[src/rtl/serial_cmd_initiator_pkg.sv]
// Shared definitions for the serial command initiator: opcodes, FSM states, byte widths.
package serial_cmd_pkg;

    localparam int unsigned BYTE_W = 8;
    localparam int unsigned NARGS_W = 3;
    localparam int unsigned NRESP_W = 4;

    localparam logic [BYTE_W-1:0] CMD_VERSION       = 8'd0;
    localparam logic [BYTE_W-1:0] CMD_DEADTICKS     = 8'd1;
    localparam logic [BYTE_W-1:0] CMD_FIRINGTICKS   = 8'd2;
    localparam logic [BYTE_W-1:0] CMD_TOGGLE_OUT    = 8'd3;
    localparam logic [BYTE_W-1:0] CMD_TOGGLE_CLKSRC = 8'd4;
    localparam logic [BYTE_W-1:0] CMD_SET_PHASE     = 8'd5;
    localparam logic [BYTE_W-1:0] CMD_MASK1         = 8'd6;
    localparam logic [BYTE_W-1:0] CMD_MASK2         = 8'd7;
    localparam logic [BYTE_W-1:0] CMD_PASSTHRU      = 8'd8;
    localparam logic [BYTE_W-1:0] CMD_READ_HIST     = 8'd10;
    localparam logic [BYTE_W-1:0] CMD_VETOLAST      = 8'd11;
    localparam logic [BYTE_W-1:0] CMD_RESET_PLL     = 8'd13;
    localparam logic [BYTE_W-1:0] CMD_VETO_CYCLES   = 8'd14;
    localparam logic [BYTE_W-1:0] CMD_CLK_AS_INPUT  = 8'd15;

    typedef enum logic [2:0] {
        ST_IDLE,
        ST_SEND,
        ST_GAP,
        ST_RECV,
        ST_DONE
    } cmd_state_t;

    function automatic logic [7:0] sat_inc8(input logic [7:0] v);
        return (v == 8'hFF) ? v : v + 8'd1;
    endfunction

endpackage

[src/rtl/serial_cmd_initiator_if.sv]
// Command request, UART tx/rx handshake and response bundle for serial_cmd_initiator.
interface serial_cmd_initiator_if #(
    parameter int unsigned MAX_ARGS = 4,
    parameter int unsigned MAX_RESP = 8
);
    import serial_cmd_pkg::*;

    logic                         cmd_valid;
    logic                         cmd_ready;
    logic [BYTE_W-1:0]            cmd_opcode;
    logic [NARGS_W-1:0]           cmd_nargs;
    logic [BYTE_W*MAX_ARGS-1:0]   cmd_args;
    logic [NRESP_W-1:0]           cmd_nresp;
    logic                         txBusy;
    logic                         txStart;
    logic [BYTE_W-1:0]            txData;
    logic                         rxReady;
    logic [BYTE_W-1:0]            rxData;
    logic                         resp_valid;
    logic [BYTE_W*MAX_RESP-1:0]   resp_data;
    logic [NRESP_W-1:0]           resp_count;
    logic                         timeout;
    logic                         busy;

    modport master (
        input  cmd_valid, cmd_opcode, cmd_nargs, cmd_args, cmd_nresp,
               txBusy, rxReady, rxData,
        output cmd_ready, txStart, txData, resp_valid, resp_data,
               resp_count, timeout, busy
    );

    modport slave (
        output cmd_valid, cmd_opcode, cmd_nargs, cmd_args, cmd_nresp,
               txBusy, rxReady, rxData,
        input  cmd_ready, txStart, txData, resp_valid, resp_data,
               resp_count, timeout, busy
    );

endinterface

[src/rtl/serial_cmd_initiator_timer.sv]
// Inactivity timer: expires after TIMEOUT_CYCLES enabled cycles without a clear.
module cmd_timeout_timer #(
    parameter int unsigned TIMEOUT_CYCLES = 50000000
) (
    input  logic clk,
    input  logic reset,
    input  logic clear,
    input  logic enable,
    output logic expired
);
    logic [31:0] count;

    always_ff @(posedge clk) begin
        if (reset || clear) begin
            count <= '0;
        end else if (enable) begin
            count <= count + 32'd1;
        end
    end

    // A clear in the expiry cycle wins, so a late byte suppresses the timeout.
    always_comb begin
        expired = enable && !clear && (count == 32'(TIMEOUT_CYCLES - 1));
    end

endmodule

[src/rtl/serial_cmd_initiator.sv]
// Byte-serial command initiator: sends opcode+args over UART tx, collects the reply from rx.
// Define SERIAL_INIT_STATS_EN to add the stray_count/timeout_count statistics outputs.
module serial_cmd_initiator
    import serial_cmd_pkg::*;
#(
    parameter int unsigned MAX_ARGS       = 4,
    parameter int unsigned MAX_RESP       = 8,
    parameter int unsigned TIMEOUT_CYCLES = 50000000
) (
    input  logic                   clk,
    input  logic                   reset,
    serial_cmd_initiator_if.master bus
`ifdef SERIAL_INIT_STATS_EN
    ,
    output logic [7:0]             stray_count,
    output logic [7:0]             timeout_count
`endif
);
    localparam logic [NARGS_W-1:0] MAX_ARGS_L = NARGS_W'(MAX_ARGS);
    localparam logic [NRESP_W-1:0] MAX_RESP_L = NRESP_W'(MAX_RESP);

    cmd_state_t                 state;
    logic [BYTE_W-1:0]          opcode_q;
    logic [BYTE_W*MAX_ARGS-1:0] args_q;
    logic [NARGS_W-1:0]         nargs_q;
    logic [NARGS_W-1:0]         idx;
    logic [NRESP_W-1:0]         nresp_q;
    logic [BYTE_W-1:0]          tx_byte;
    logic                       tmr_clear;
    logic                       tmr_en;
    logic                       tmr_expired;

    always_comb begin
        tx_byte = opcode_q;
        for (int unsigned k = 0; k < MAX_ARGS; k++) begin
            if (idx == NARGS_W'(k + 1)) tx_byte = args_q[BYTE_W*k +: BYTE_W];
        end
    end

    always_comb begin
        tmr_en    = (state == ST_RECV);
        tmr_clear = (state != ST_RECV) || bus.rxReady;
    end

    cmd_timeout_timer #(
        .TIMEOUT_CYCLES(TIMEOUT_CYCLES)
    ) u_timer (
        .clk    (clk),
        .reset  (reset),
        .clear  (tmr_clear),
        .enable (tmr_en),
        .expired(tmr_expired)
    );

    always_ff @(posedge clk) begin
        if (reset) begin
            state          <= ST_IDLE;
            bus.txStart    <= 1'b0;
            bus.txData     <= '0;
            bus.resp_valid <= 1'b0;
            bus.resp_data  <= '0;
            bus.resp_count <= '0;
            bus.timeout    <= 1'b0;
            bus.busy       <= 1'b0;
            bus.cmd_ready  <= 1'b1;
            opcode_q       <= '0;
            args_q         <= '0;
            nargs_q        <= '0;
            nresp_q        <= '0;
            idx            <= '0;
        end else begin
            bus.txStart    <= 1'b0;
            bus.resp_valid <= 1'b0;
            case (state)
                ST_IDLE: begin
                    if (bus.cmd_valid && bus.cmd_ready) begin
                        opcode_q       <= bus.cmd_opcode;
                        args_q         <= bus.cmd_args;
                        nargs_q        <= (bus.cmd_nargs > MAX_ARGS_L) ? MAX_ARGS_L : bus.cmd_nargs;
                        nresp_q        <= (bus.cmd_nresp > MAX_RESP_L) ? MAX_RESP_L : bus.cmd_nresp;
                        bus.resp_data  <= '0;
                        bus.resp_count <= '0;
                        bus.timeout    <= 1'b0;
                        idx            <= '0;
                        bus.cmd_ready  <= 1'b0;
                        bus.busy       <= 1'b1;
                        state          <= ST_SEND;
                    end
                end
                ST_SEND: begin
                    if (!bus.txBusy) begin
                        bus.txData  <= tx_byte;
                        bus.txStart <= 1'b1;
                        state       <= ST_GAP;
                    end
                end
                ST_GAP: begin
                    if (idx < nargs_q) begin
                        idx   <= idx + NARGS_W'(1);
                        state <= ST_SEND;
                    end else if (nresp_q == '0) begin
                        state <= ST_DONE;
                    end else begin
                        state <= ST_RECV;
                    end
                end
                ST_RECV: begin
                    if (bus.rxReady) begin
                        for (int unsigned j = 0; j < MAX_RESP; j++) begin
                            if (bus.resp_count == NRESP_W'(j)) bus.resp_data[BYTE_W*j +: BYTE_W] <= bus.rxData;
                        end
                        bus.resp_count <= bus.resp_count + NRESP_W'(1);
                        if (bus.resp_count + NRESP_W'(1) == nresp_q) state <= ST_DONE;
                    end else if (tmr_expired) begin
                        bus.timeout <= 1'b1;
                        state       <= ST_DONE;
                    end
                end
                ST_DONE: begin
                    bus.resp_valid <= 1'b1;
                    bus.cmd_ready  <= 1'b1;
                    bus.busy       <= 1'b0;
                    state          <= ST_IDLE;
                end
                default: begin
                    bus.cmd_ready <= 1'b1;
                    bus.busy      <= 1'b0;
                    state         <= ST_IDLE;
                end
            endcase
        end
    end

`ifdef SERIAL_INIT_STATS_EN
    always_ff @(posedge clk) begin
        if (reset) begin
            stray_count   <= '0;
            timeout_count <= '0;
        end else begin
            if (bus.rxReady && (state != ST_RECV)) stray_count <= sat_inc8(stray_count);
            if ((state == ST_RECV) && tmr_expired) timeout_count <= sat_inc8(timeout_count);
        end
    end
`endif

endmodule

[src/flat_wrapper.sv]
// flat-port wrapper written by rule: the top's interface ports become plain ports
module serial_cmd_initiator_flat import serial_cmd_pkg::*;
#(
    parameter int unsigned MAX_ARGS       = 4,
    parameter int unsigned MAX_RESP       = 8,
    parameter int unsigned TIMEOUT_CYCLES = 50000000
)
  (clk, reset, bus_cmd_valid, bus_cmd_opcode, bus_cmd_nargs, bus_cmd_args, bus_cmd_nresp, bus_txBusy, bus_rxReady, bus_rxData, bus_cmd_ready, bus_txStart, bus_txData, bus_resp_valid, bus_resp_data, bus_resp_count, bus_timeout, bus_busy);
  serial_cmd_initiator_if #(.MAX_ARGS(MAX_ARGS), .MAX_RESP(MAX_RESP)) bus_i ();
  input  logic clk;
  input  logic reset;
  input wire logic [$bits(bus_i.cmd_valid)-1:0] bus_cmd_valid;
  input wire logic [$bits(bus_i.cmd_opcode)-1:0] bus_cmd_opcode;
  input wire logic [$bits(bus_i.cmd_nargs)-1:0] bus_cmd_nargs;
  input wire logic [$bits(bus_i.cmd_args)-1:0] bus_cmd_args;
  input wire logic [$bits(bus_i.cmd_nresp)-1:0] bus_cmd_nresp;
  input wire logic [$bits(bus_i.txBusy)-1:0] bus_txBusy;
  input wire logic [$bits(bus_i.rxReady)-1:0] bus_rxReady;
  input wire logic [$bits(bus_i.rxData)-1:0] bus_rxData;
  output wire logic [$bits(bus_i.cmd_ready)-1:0] bus_cmd_ready;
  output wire logic [$bits(bus_i.txStart)-1:0] bus_txStart;
  output wire logic [$bits(bus_i.txData)-1:0] bus_txData;
  output wire logic [$bits(bus_i.resp_valid)-1:0] bus_resp_valid;
  output wire logic [$bits(bus_i.resp_data)-1:0] bus_resp_data;
  output wire logic [$bits(bus_i.resp_count)-1:0] bus_resp_count;
  output wire logic [$bits(bus_i.timeout)-1:0] bus_timeout;
  output wire logic [$bits(bus_i.busy)-1:0] bus_busy;
  assign bus_i.cmd_valid = bus_cmd_valid;
  assign bus_i.cmd_opcode = bus_cmd_opcode;
  assign bus_i.cmd_nargs = bus_cmd_nargs;
  assign bus_i.cmd_args = bus_cmd_args;
  assign bus_i.cmd_nresp = bus_cmd_nresp;
  assign bus_i.txBusy = bus_txBusy;
  assign bus_i.rxReady = bus_rxReady;
  assign bus_i.rxData = bus_rxData;
  assign bus_cmd_ready = bus_i.cmd_ready;
  assign bus_txStart = bus_i.txStart;
  assign bus_txData = bus_i.txData;
  assign bus_resp_valid = bus_i.resp_valid;
  assign bus_resp_data = bus_i.resp_data;
  assign bus_resp_count = bus_i.resp_count;
  assign bus_timeout = bus_i.timeout;
  assign bus_busy = bus_i.busy;
  serial_cmd_initiator #(.MAX_ARGS(MAX_ARGS), .MAX_RESP(MAX_RESP), .TIMEOUT_CYCLES(TIMEOUT_CYCLES)) u_core (.clk(clk), .reset(reset), .bus(bus_i));
endmodule
[config.mk]
export PLATFORM = asap7
export DESIGN_NAME = serial_cmd_initiator_flat
export DESIGN_NICKNAME = d
export VERILOG_FILES = /design/src/rtl/serial_cmd_initiator_pkg.sv /design/src/rtl/serial_cmd_initiator_if.sv /design/src/rtl/serial_cmd_initiator_timer.sv /design/src/rtl/serial_cmd_initiator.sv /design/src/flat_wrapper.sv
export SDC_FILE = /design/constraint.sdc
export NUM_CORES = 1
export LEC_CHECK = 0
export BUFFER_PORTS_ARGS = -buffer_cell BUFx2_ASAP7_75t_R
export CAP_MARGIN = 20
export CORE_MARGIN = 1
export CORE_UTILIZATION = 30
export CORNER = WC
export CTS_BUF_LIST = BUFx4_ASAP7_75t_R
export CTS_CLUSTER_SIZE = 24
export DETAILED_ROUTE_END_ITERATION = 6
export MAX_ROUTING_LAYER = M5
export PLACE_DENSITY = 0.52
export SYNTH_ARGS = -nofsm -noshare
export SYNTH_HDL_FRONTEND = slang
export SYNTH_SLANG_ARGS = --single-unit
[constraint.sdc]
# times in ps, capacitances in fF
create_clock -name clk -period 1090 [get_ports clk]
set_input_delay 163.5 -clock clk [delete_from_list [all_inputs] [get_ports clk]]
set_output_delay 163.5 -clock clk [all_outputs]
set_load 0.5 [all_outputs]
==> metrics, run 1 <==
status=complete, no violations; cts hold-fix bufs=0; wire length of the first global-routing pass=3750 um; clk buf depth=2; register bit total from synthesis=166; final period utilization=0.531; Fmax=1.73 GHz; H-tree levels=4; 1st-pass router iterations=4; async set-reset flop share out of synthesis=0; antenna fix cells=0; crit path max fanout=14; worst path cell trace=INVx1 -> OR3x1 -> OR5x1 -> OR4x1 -> XOR2x2 -> AND2x2; Initial Util=0.305; RSZ-0062 raised after global routing=false; Critical Path Start Type=flip-flop; clk slew on worst S/H paths=~40 ps; flop2flop setup slack=511 ps; Worst-Margin Slew=258 ps; clock skew=9.11 ps; DIE AREA=~470 um^2; Worst slew margin=0.195; routed wire length=~2500 um; Final Max Tran Viols=0; Final Non-Filler Cells=approximately 1100; Layout Area Growth over Synthesis=5.07%; Setup WS post-layout=just over 500 ps; number of global-route vias before repair=about 7100; nets@finish=around 1000; row count=between 70 and 80; final hold vios=0; total number of vias=7526; final design utilization=0.321; # port buffers=140; postcts setup bufs=0; Buf/Inv on CP=1; Pwr Total=545 uW; Post-Syn Instances=roughly 920; starting DRC count in detailed routing=between 150 and 200; global placement routability congestion=between 0.5 and 0.6; most frequent cells after synthesis=166 x DFFHQNx1, 144 x BUFx2, 124 x NAND2x1; Num CTS Buffers=17; predominant post-synthesis flop cell=DFFHQNx1; arrival time at the worst endpoint=around 670 ps; # IOs=~140; Syn Area/Cell=around 0.13 um^2; Syn. warnings=1; post-CTS sizing=0; placed cell count=1049; Clk Latency, worst-skew pair=about 120 ps; GRT overflow=0; fraction of layout cells with a size suffix above 1=0.409; Yosys top cell area share=0.414; vias per inst=around 7.0; Die Ht=around 22 um; DP Area=between 100 and 150 um^2; largest net degree at the start of global routing=85; Core ar.=around 380 um^2; Leak=1500 nW; syn nets=approximately 980; most common cell in the netlist=DFFHQNx1; Root Driver=BUFx4; # clock sinks=roughly 170; DRT antenna net count=0; drt drc=0; family with the most delay on the worst path=simple AND/OR/NAND/NOR gates; Distinct cells, synth=27; total track usage=0.0817; crit path kind=flip-flop to flip-flop; Post-Place Worst Slack=around 470 ps; post-route cell area=between 100 and 150 um^2; CP max stage delay=134 ps; Required @ worst endpoint=around 1200 ps; crit path time final=between 500 and 600 ps; hold slack=roughly 77 ps; post-DP HPWL=1720 um; CTS tree=built; critical path endpoint category=flip-flop; Wirelength per Cell=approximately 2.3 um; setup TNS=0 ps; Hold Crit Class=flip-flop to flip-flop; Critical Path Slowest Stage Cell=DFFHQNx1; # setup viols final=0; Area contributors post-synth=DFFHQNx1 41%, OA211x2 12%, NAND2x1 9.3%, BUFx2 9.0%, INVx1 3.8%; pwr dens=between 4000 and 5000 mW/mm^2; Max VDD drop=approximately 1.3 mV; Synth Cell Area=117 um^2; sequential area share after synthesis=0.414; Max-Cap Viols=0; Die Width=21.7 um; largest area contributor in the netlist=DFFHQNx1
cell usage in the layout (no fill, tap or decap):
| cell type | n |
|---|---|
| BUFx3 | 1 |
| DFFHQNx1 | 166 |
| OR3x1 | 34 |
| INVx5 | 3 |
| OA21x2 | 11 |
| OR4x1 | 15 |
| OR5x1 | 9 |
| AO22x1 | 9 |
| INVx2 | 1 |
| BUFx5 | 1 |
| AND3x1 | 24 |
| INVx1 | 100 |
| CKINVDCx5p33 | 1 |
| OAI21x1 | 9 |
| AND5x1 | 3 |
| INVx4 | 2 |
| OR2x2 | 18 |
| AO222x2 | 8 |
| OA211x2 | 118 |
| AOI21x1 | 5 |
| NAND3x1 | 1 |
| INVx6 | 2 |
| AO21x1 | 13 |
| AOI211x1 | 12 |
| XNOR2x2 | 6 |
| BUFx2 | 141 |
| BUFx4 | 18 |
| AND4x1 | 13 |
| INVx3 | 6 |
| XOR2x2 | 16 |
| AND2x2 | 29 |
| AOI221x1 | 1 |
| NOR2x1 | 16 |
| AND2x4 | 1 |
| NAND2x1 | 124 |
power by group:
part	internal [mW]	leakage, nW	switching [mW]
sequential	0.219	443	0.0303
combinational	0.112	1000	0.0997
clock	0.0287	50.0	0.0544
layer usage:
metal / routed length [um] / share of wire / global-route usage
M2: 1110 / 0.45 / 0.150
M3: 1120 / 0.45 / 0.114
M4: 152 / 0.061 / 0.0242
M5: 96 / 0.039 / 0.0211
M6: 0 / 0 / -
M7: 0 / 0 / -
final cells by class:
class	instances	area, um^2
clock inverters	14	1.46
flip-flops and latches	166	48.4
fillers	1840	260
repair buffers	143	10.5
multi-input cells	495	52.1
inverters	101	4.45
well taps	144	4.20
clock buffers	18	1.84
worst paths after layout:
| check | from | end | cells past startpoint |
|---|---|---|---|
| min | u_core.bus.cmd_ready$_SDFFE_PP1P_ | u_core.bus.cmd_ready$_SDFFE_PP1P_ | 1 |
| max reg2reg | u_core.state[2]$_SDFFE_PP0P_ | u_core.u_timer.count[31]$_SDFFE_PP0P_ | 6 |
| max | u_core.state[2]$_SDFFE_PP0P_ | u_core.u_timer.count[31]$_SDFFE_PP0P_ | 6 |
| min reg2reg | u_core.bus.cmd_ready$_SDFFE_PP1P_ | u_core.bus.cmd_ready$_SDFFE_PP1P_ | 1 |
worst register-to-register path, delay by kind of cell, from the launching register on:
family | cells | stage delay (ps)
AND/OR/NAND/NOR | 4 | 314
XOR/XNOR | 1 | 55
flip-flops | 1 | 134
buffers and inverters | 1 | 57
kinds of logic (layout without fill, tap and decap cells):
kind of cell,after synthesis,count (layout),synth area share
AOI/OAI and AO/OA,186,186,0.193
xor gates and xnor gates,22,22,0.0302
buffers and inverters,263,276,0.141
DFF,166,166,0.414
and+or+nand+nor,287,287,0.222
registers in the layout (all words and copies together) (netlist names), 3 cells and up:
signal and cells:
u_core.idx 3, u_core.bus.resp_count 4, u_core.bus.resp_data 64, u_core.bus.txData 8, u_core.nresp_q 4, u_core.args_q 32
u_core.opcode_q 8, u_core.u_timer.count 32, u_core.state 3, u_core.nargs_q 3
Power figures use the tool's default switching activity.
==> run 2, diff against run 1 <==
--- a/config.mk
+++ b/config.mk
@@ -5,6 +5,7 @@
 export SDC_FILE = /design/constraint.sdc
 export NUM_CORES = 1
 export LEC_CHECK = 0
+export ABC_AREA = 1
 export BUFFER_PORTS_ARGS = -buffer_cell BUFx2_ASAP7_75t_R
 export CAP_MARGIN = 20
 export CORE_MARGIN = 1
==> constraint.sdc (replaced) <==
# times in ps, capacitances in fF
create_clock -name clk -period 605 [get_ports clk]
set_input_delay 90.75 -clock clk [delete_from_list [all_inputs] [get_ports clk]]
set_output_delay 90.75 -clock clk [all_outputs]
set_load 0.5 [all_outputs]
==> metrics, run 2 <==
Core ar.=393 um^2 (+2.5%); global placement routability congestion=0.572 (-2.3%); post-DP HPWL=2010 um (+17%); antenna fix cells=0 (unchanged); Required @ worst endpoint=698 ps (-487 ps); DRT antenna net count=0 (unchanged); Worst slew margin=0.225 (+0.0306); clk slew on worst S/H paths=45 ps (+3 ps); total track usage=0.0900 (+0.00827); final hold vios=0 (unchanged); Critical Path Slowest Stage Cell=DFFHQNx1; worst path cell trace=INVx2 -> OR2x6 -> NOR2x2 -> BUFx3 -> NAND2x1 -> NAND2x1 -> INVx2 -> AOI21x1; syn nets=1024 (+4.1%); Layout Area Growth over Synthesis=14.9%; largest net degree at the start of global routing=63 (-26%); DR WL M3=1250 um (+11%); max FFs per register=64 (unchanged); Distinct cells, synth=34 (+26%); commonest non-fill, non-tap cell in the layout=BUFx2; Clk Latency, worst-skew pair=117 ps (about the same); clk buf depth=2 (unchanged); Multi-input gate area=59.6 um^2 (+14%); fill count=1937 (+5.3%); # setup viols final=0 (unchanged); Compound-Gate Fraction of Synth Area=0.310 (+0.118); largest family of logic cells by synthesized area=compound AO/OA/AOI/OAI gates; # IOs=141 (unchanged); Initial Util=0.306 (+0.000387); most common cell in the netlist=DFFHQNx1; simple-gate portion of the synthesized area=0.181 (-0.0415); DIE AREA=484 um^2 (+2.4%); post-CTS sizing=0 (unchanged); Buf/Inv on CP=3 (+2); Die Width=22.0 um (+1.2%); adder-cell share of the synthesized area=0 (unchanged); Critical Path Start Type=flip-flop; crit path max fanout=26 (+12); clock skew=10.1 ps (+0.965 ps); Area contributors post-synth=DFFHQNx1 40%, AOI21x1 11%, OA21x2 8.4%, AO21x1 6.0%, INVx1 5.6%; final period utilization=0.822 (+0.291); post-route cell area=138 um^2 (+12%); vias per inst=6.64 (-4.7%); Wirelength per Cell=2.14 um (-6.8%); Synth Cell Area=120 um^2 (+2.6%); DP Area=131 um^2 (+9.8%); Num CTS Buffers=17 (unchanged); arrival time at the worst endpoint=591 ps (-83 ps); # clock sinks=166 (unchanged); # port buffers=140 (unchanged); Syn Area/Cell=0.125 um^2 (-1.6%); Fmax=2.01 GHz (+16%); nets@finish=1188 (+21%); Final Max Tran Viols=0 (unchanged); routed wire length=2750 um (+11%); family with the most delay on the worst path=buffers and inverters; number of global-route vias before repair=7851 (+11%); GRT overflow=0 (unchanged); M2 WL=1250 um (+13%); Post-Syn Instances=964 (+4.3%); Max VDD drop=2.15 mV (+68%); register bit total from synthesis=166 (unchanged); sequential area share after synthesis=0.403 (-0.0106); CTS tree=built; H-tree levels=4 (unchanged); CP max stage delay=107 ps (-28 ps); async set-reset flop share out of synthesis=0 (unchanged); Max-Cap Viols=0 (unchanged); drt drc=0 (unchanged); Syn. warnings=1 (unchanged); Worst-Margin Slew=248 ps (-9.79 ps); most frequent cells after synthesis=166 x DFFHQNx1, 155 x INVx1, 117 x AOI21x1; setup TNS=0 ps (unchanged); top flop regs=u_core.bus.resp_data: 64 flops, u_core.args_q: 32 flops, u_core.u_timer.count: 32 flops; total number of vias=8542 (+13%); Hold Crit Class=input pin to flip-flop; most frequent cells in the layout=191 x BUFx2, 166 x DFFHQNx1, 153 x INVx1; Leak=1680 nW (+13%); M4 Wirelength=173 um (+14%); largest area contributor in the netlist=DFFHQNx1; wire length of the first global-routing pass=4200 um (+12%); critical path endpoint category=flip-flop; register area=48.4 um^2 (unchanged); 1st-pass router iterations=4 (unchanged); Yosys top cell area share=0.403 (-0.0106); Root Driver=BUFx4; XOR/XNOR Fraction of Synth Area=0.00534 (-0.0248); Pwr Total=965 uW (+77%); crit path kind=flip-flop to flip-flop; fraction of layout cells with a size suffix above 1=0.359 (-0.0494); crit path time final=497 ps (-81.8 ps); predominant post-synthesis flop cell=DFFHQNx1; row count=73 (+1.4%); largest register by flop count=u_core.bus.resp_data; pwr dens=7000 mW/mm^2 (+58%); RSZ-0062 raised after global routing=false; starting DRC count in detailed routing=140 (-23%); status=complete, no violations; Die Ht=22.0 um (+1.2%)
-- run 2: final cells by class --
type	count	area share
multi-input cells	576	0.432
well taps	146	0.0309
repair buffers	198	0.106
clock buffers	17	0.0126
clock inverters	15	0.0111
flip-flops and latches	166	0.351
inverters	169	0.0561
-- run 2: through the flow --
stage	util	hold slack [ps]	cells	setup slack, ps
global route	0.351	1.10	1287	86.0
finish	0.351	10.6	1287	108
CTS	0.347	0.0482	1264	107
detailed placement	0.334	85.9	1210	117
global placement	0.334	85.9	1210	124
floorplan	-	80.6	964	178
-- run 2: timing repair --
| action | in CTS | in global routing |
|---|---|---|
| setup buffers | 0 | 0 |
| hold buffers | 22 | 23 |
| hold endpoints to repair | 22 | 23 |
-- run 2: worst paths after layout --
kind | depth (start not counted) | startpoint | slack (ps) | endpoint
worst max register to register | 8 | u_core.state[2]$_SDFFE_PP0P_ | 108 | u_core.bus.resp_data[58]$_SDFFE_PP0P_
worst max-delay path | 8 | u_core.state[2]$_SDFFE_PP0P_ | 108 | u_core.bus.resp_data[58]$_SDFFE_PP0P_
worst min register to register | 1 | u_core.u_timer.count[11]$_SDFFE_PP0P_ | 86 | u_core.u_timer.count[11]$_SDFFE_PP0P_
worst min-delay path | 3 | bus_txBusy | 11 | u_core.bus.txStart$_SDFF_PP0_
-- run 2: logic make-up after synthesis --
logic type / count (synthesis)
xor gates and xnor gates: 4
and+or+nand+nor: 221
AOI/OAI and AO/OA: 351
DFF: 166
buffers and inverters: 222
-- run 2: power breakdown --
group          switching [mW]  internal [mW]
clock network          0.0988         0.0499
logic                   0.212          0.179
registers              0.0399          0.383
-- run 2: routing by layer --
| metal | GRT usage | part of all wire | up-vias |
|---|---|---|---|
| M1 | - | - | 3466 |
| M2 | 0.171 | 0.45 | 4630 |
| M3 | 0.128 | 0.45 | 346 |
| M4 | 0.0215 | 0.063 | 100 |
| M5 | 0.0178 | 0.031 | 0 |
| M6 | - | 0 | 0 |
| M7 | - | 0 | - |
-- run 2: tightest hold or removal path, cell delays in order --
cell and delay, ps:
BUFx2 22, INVx1 12, AND3x1 26
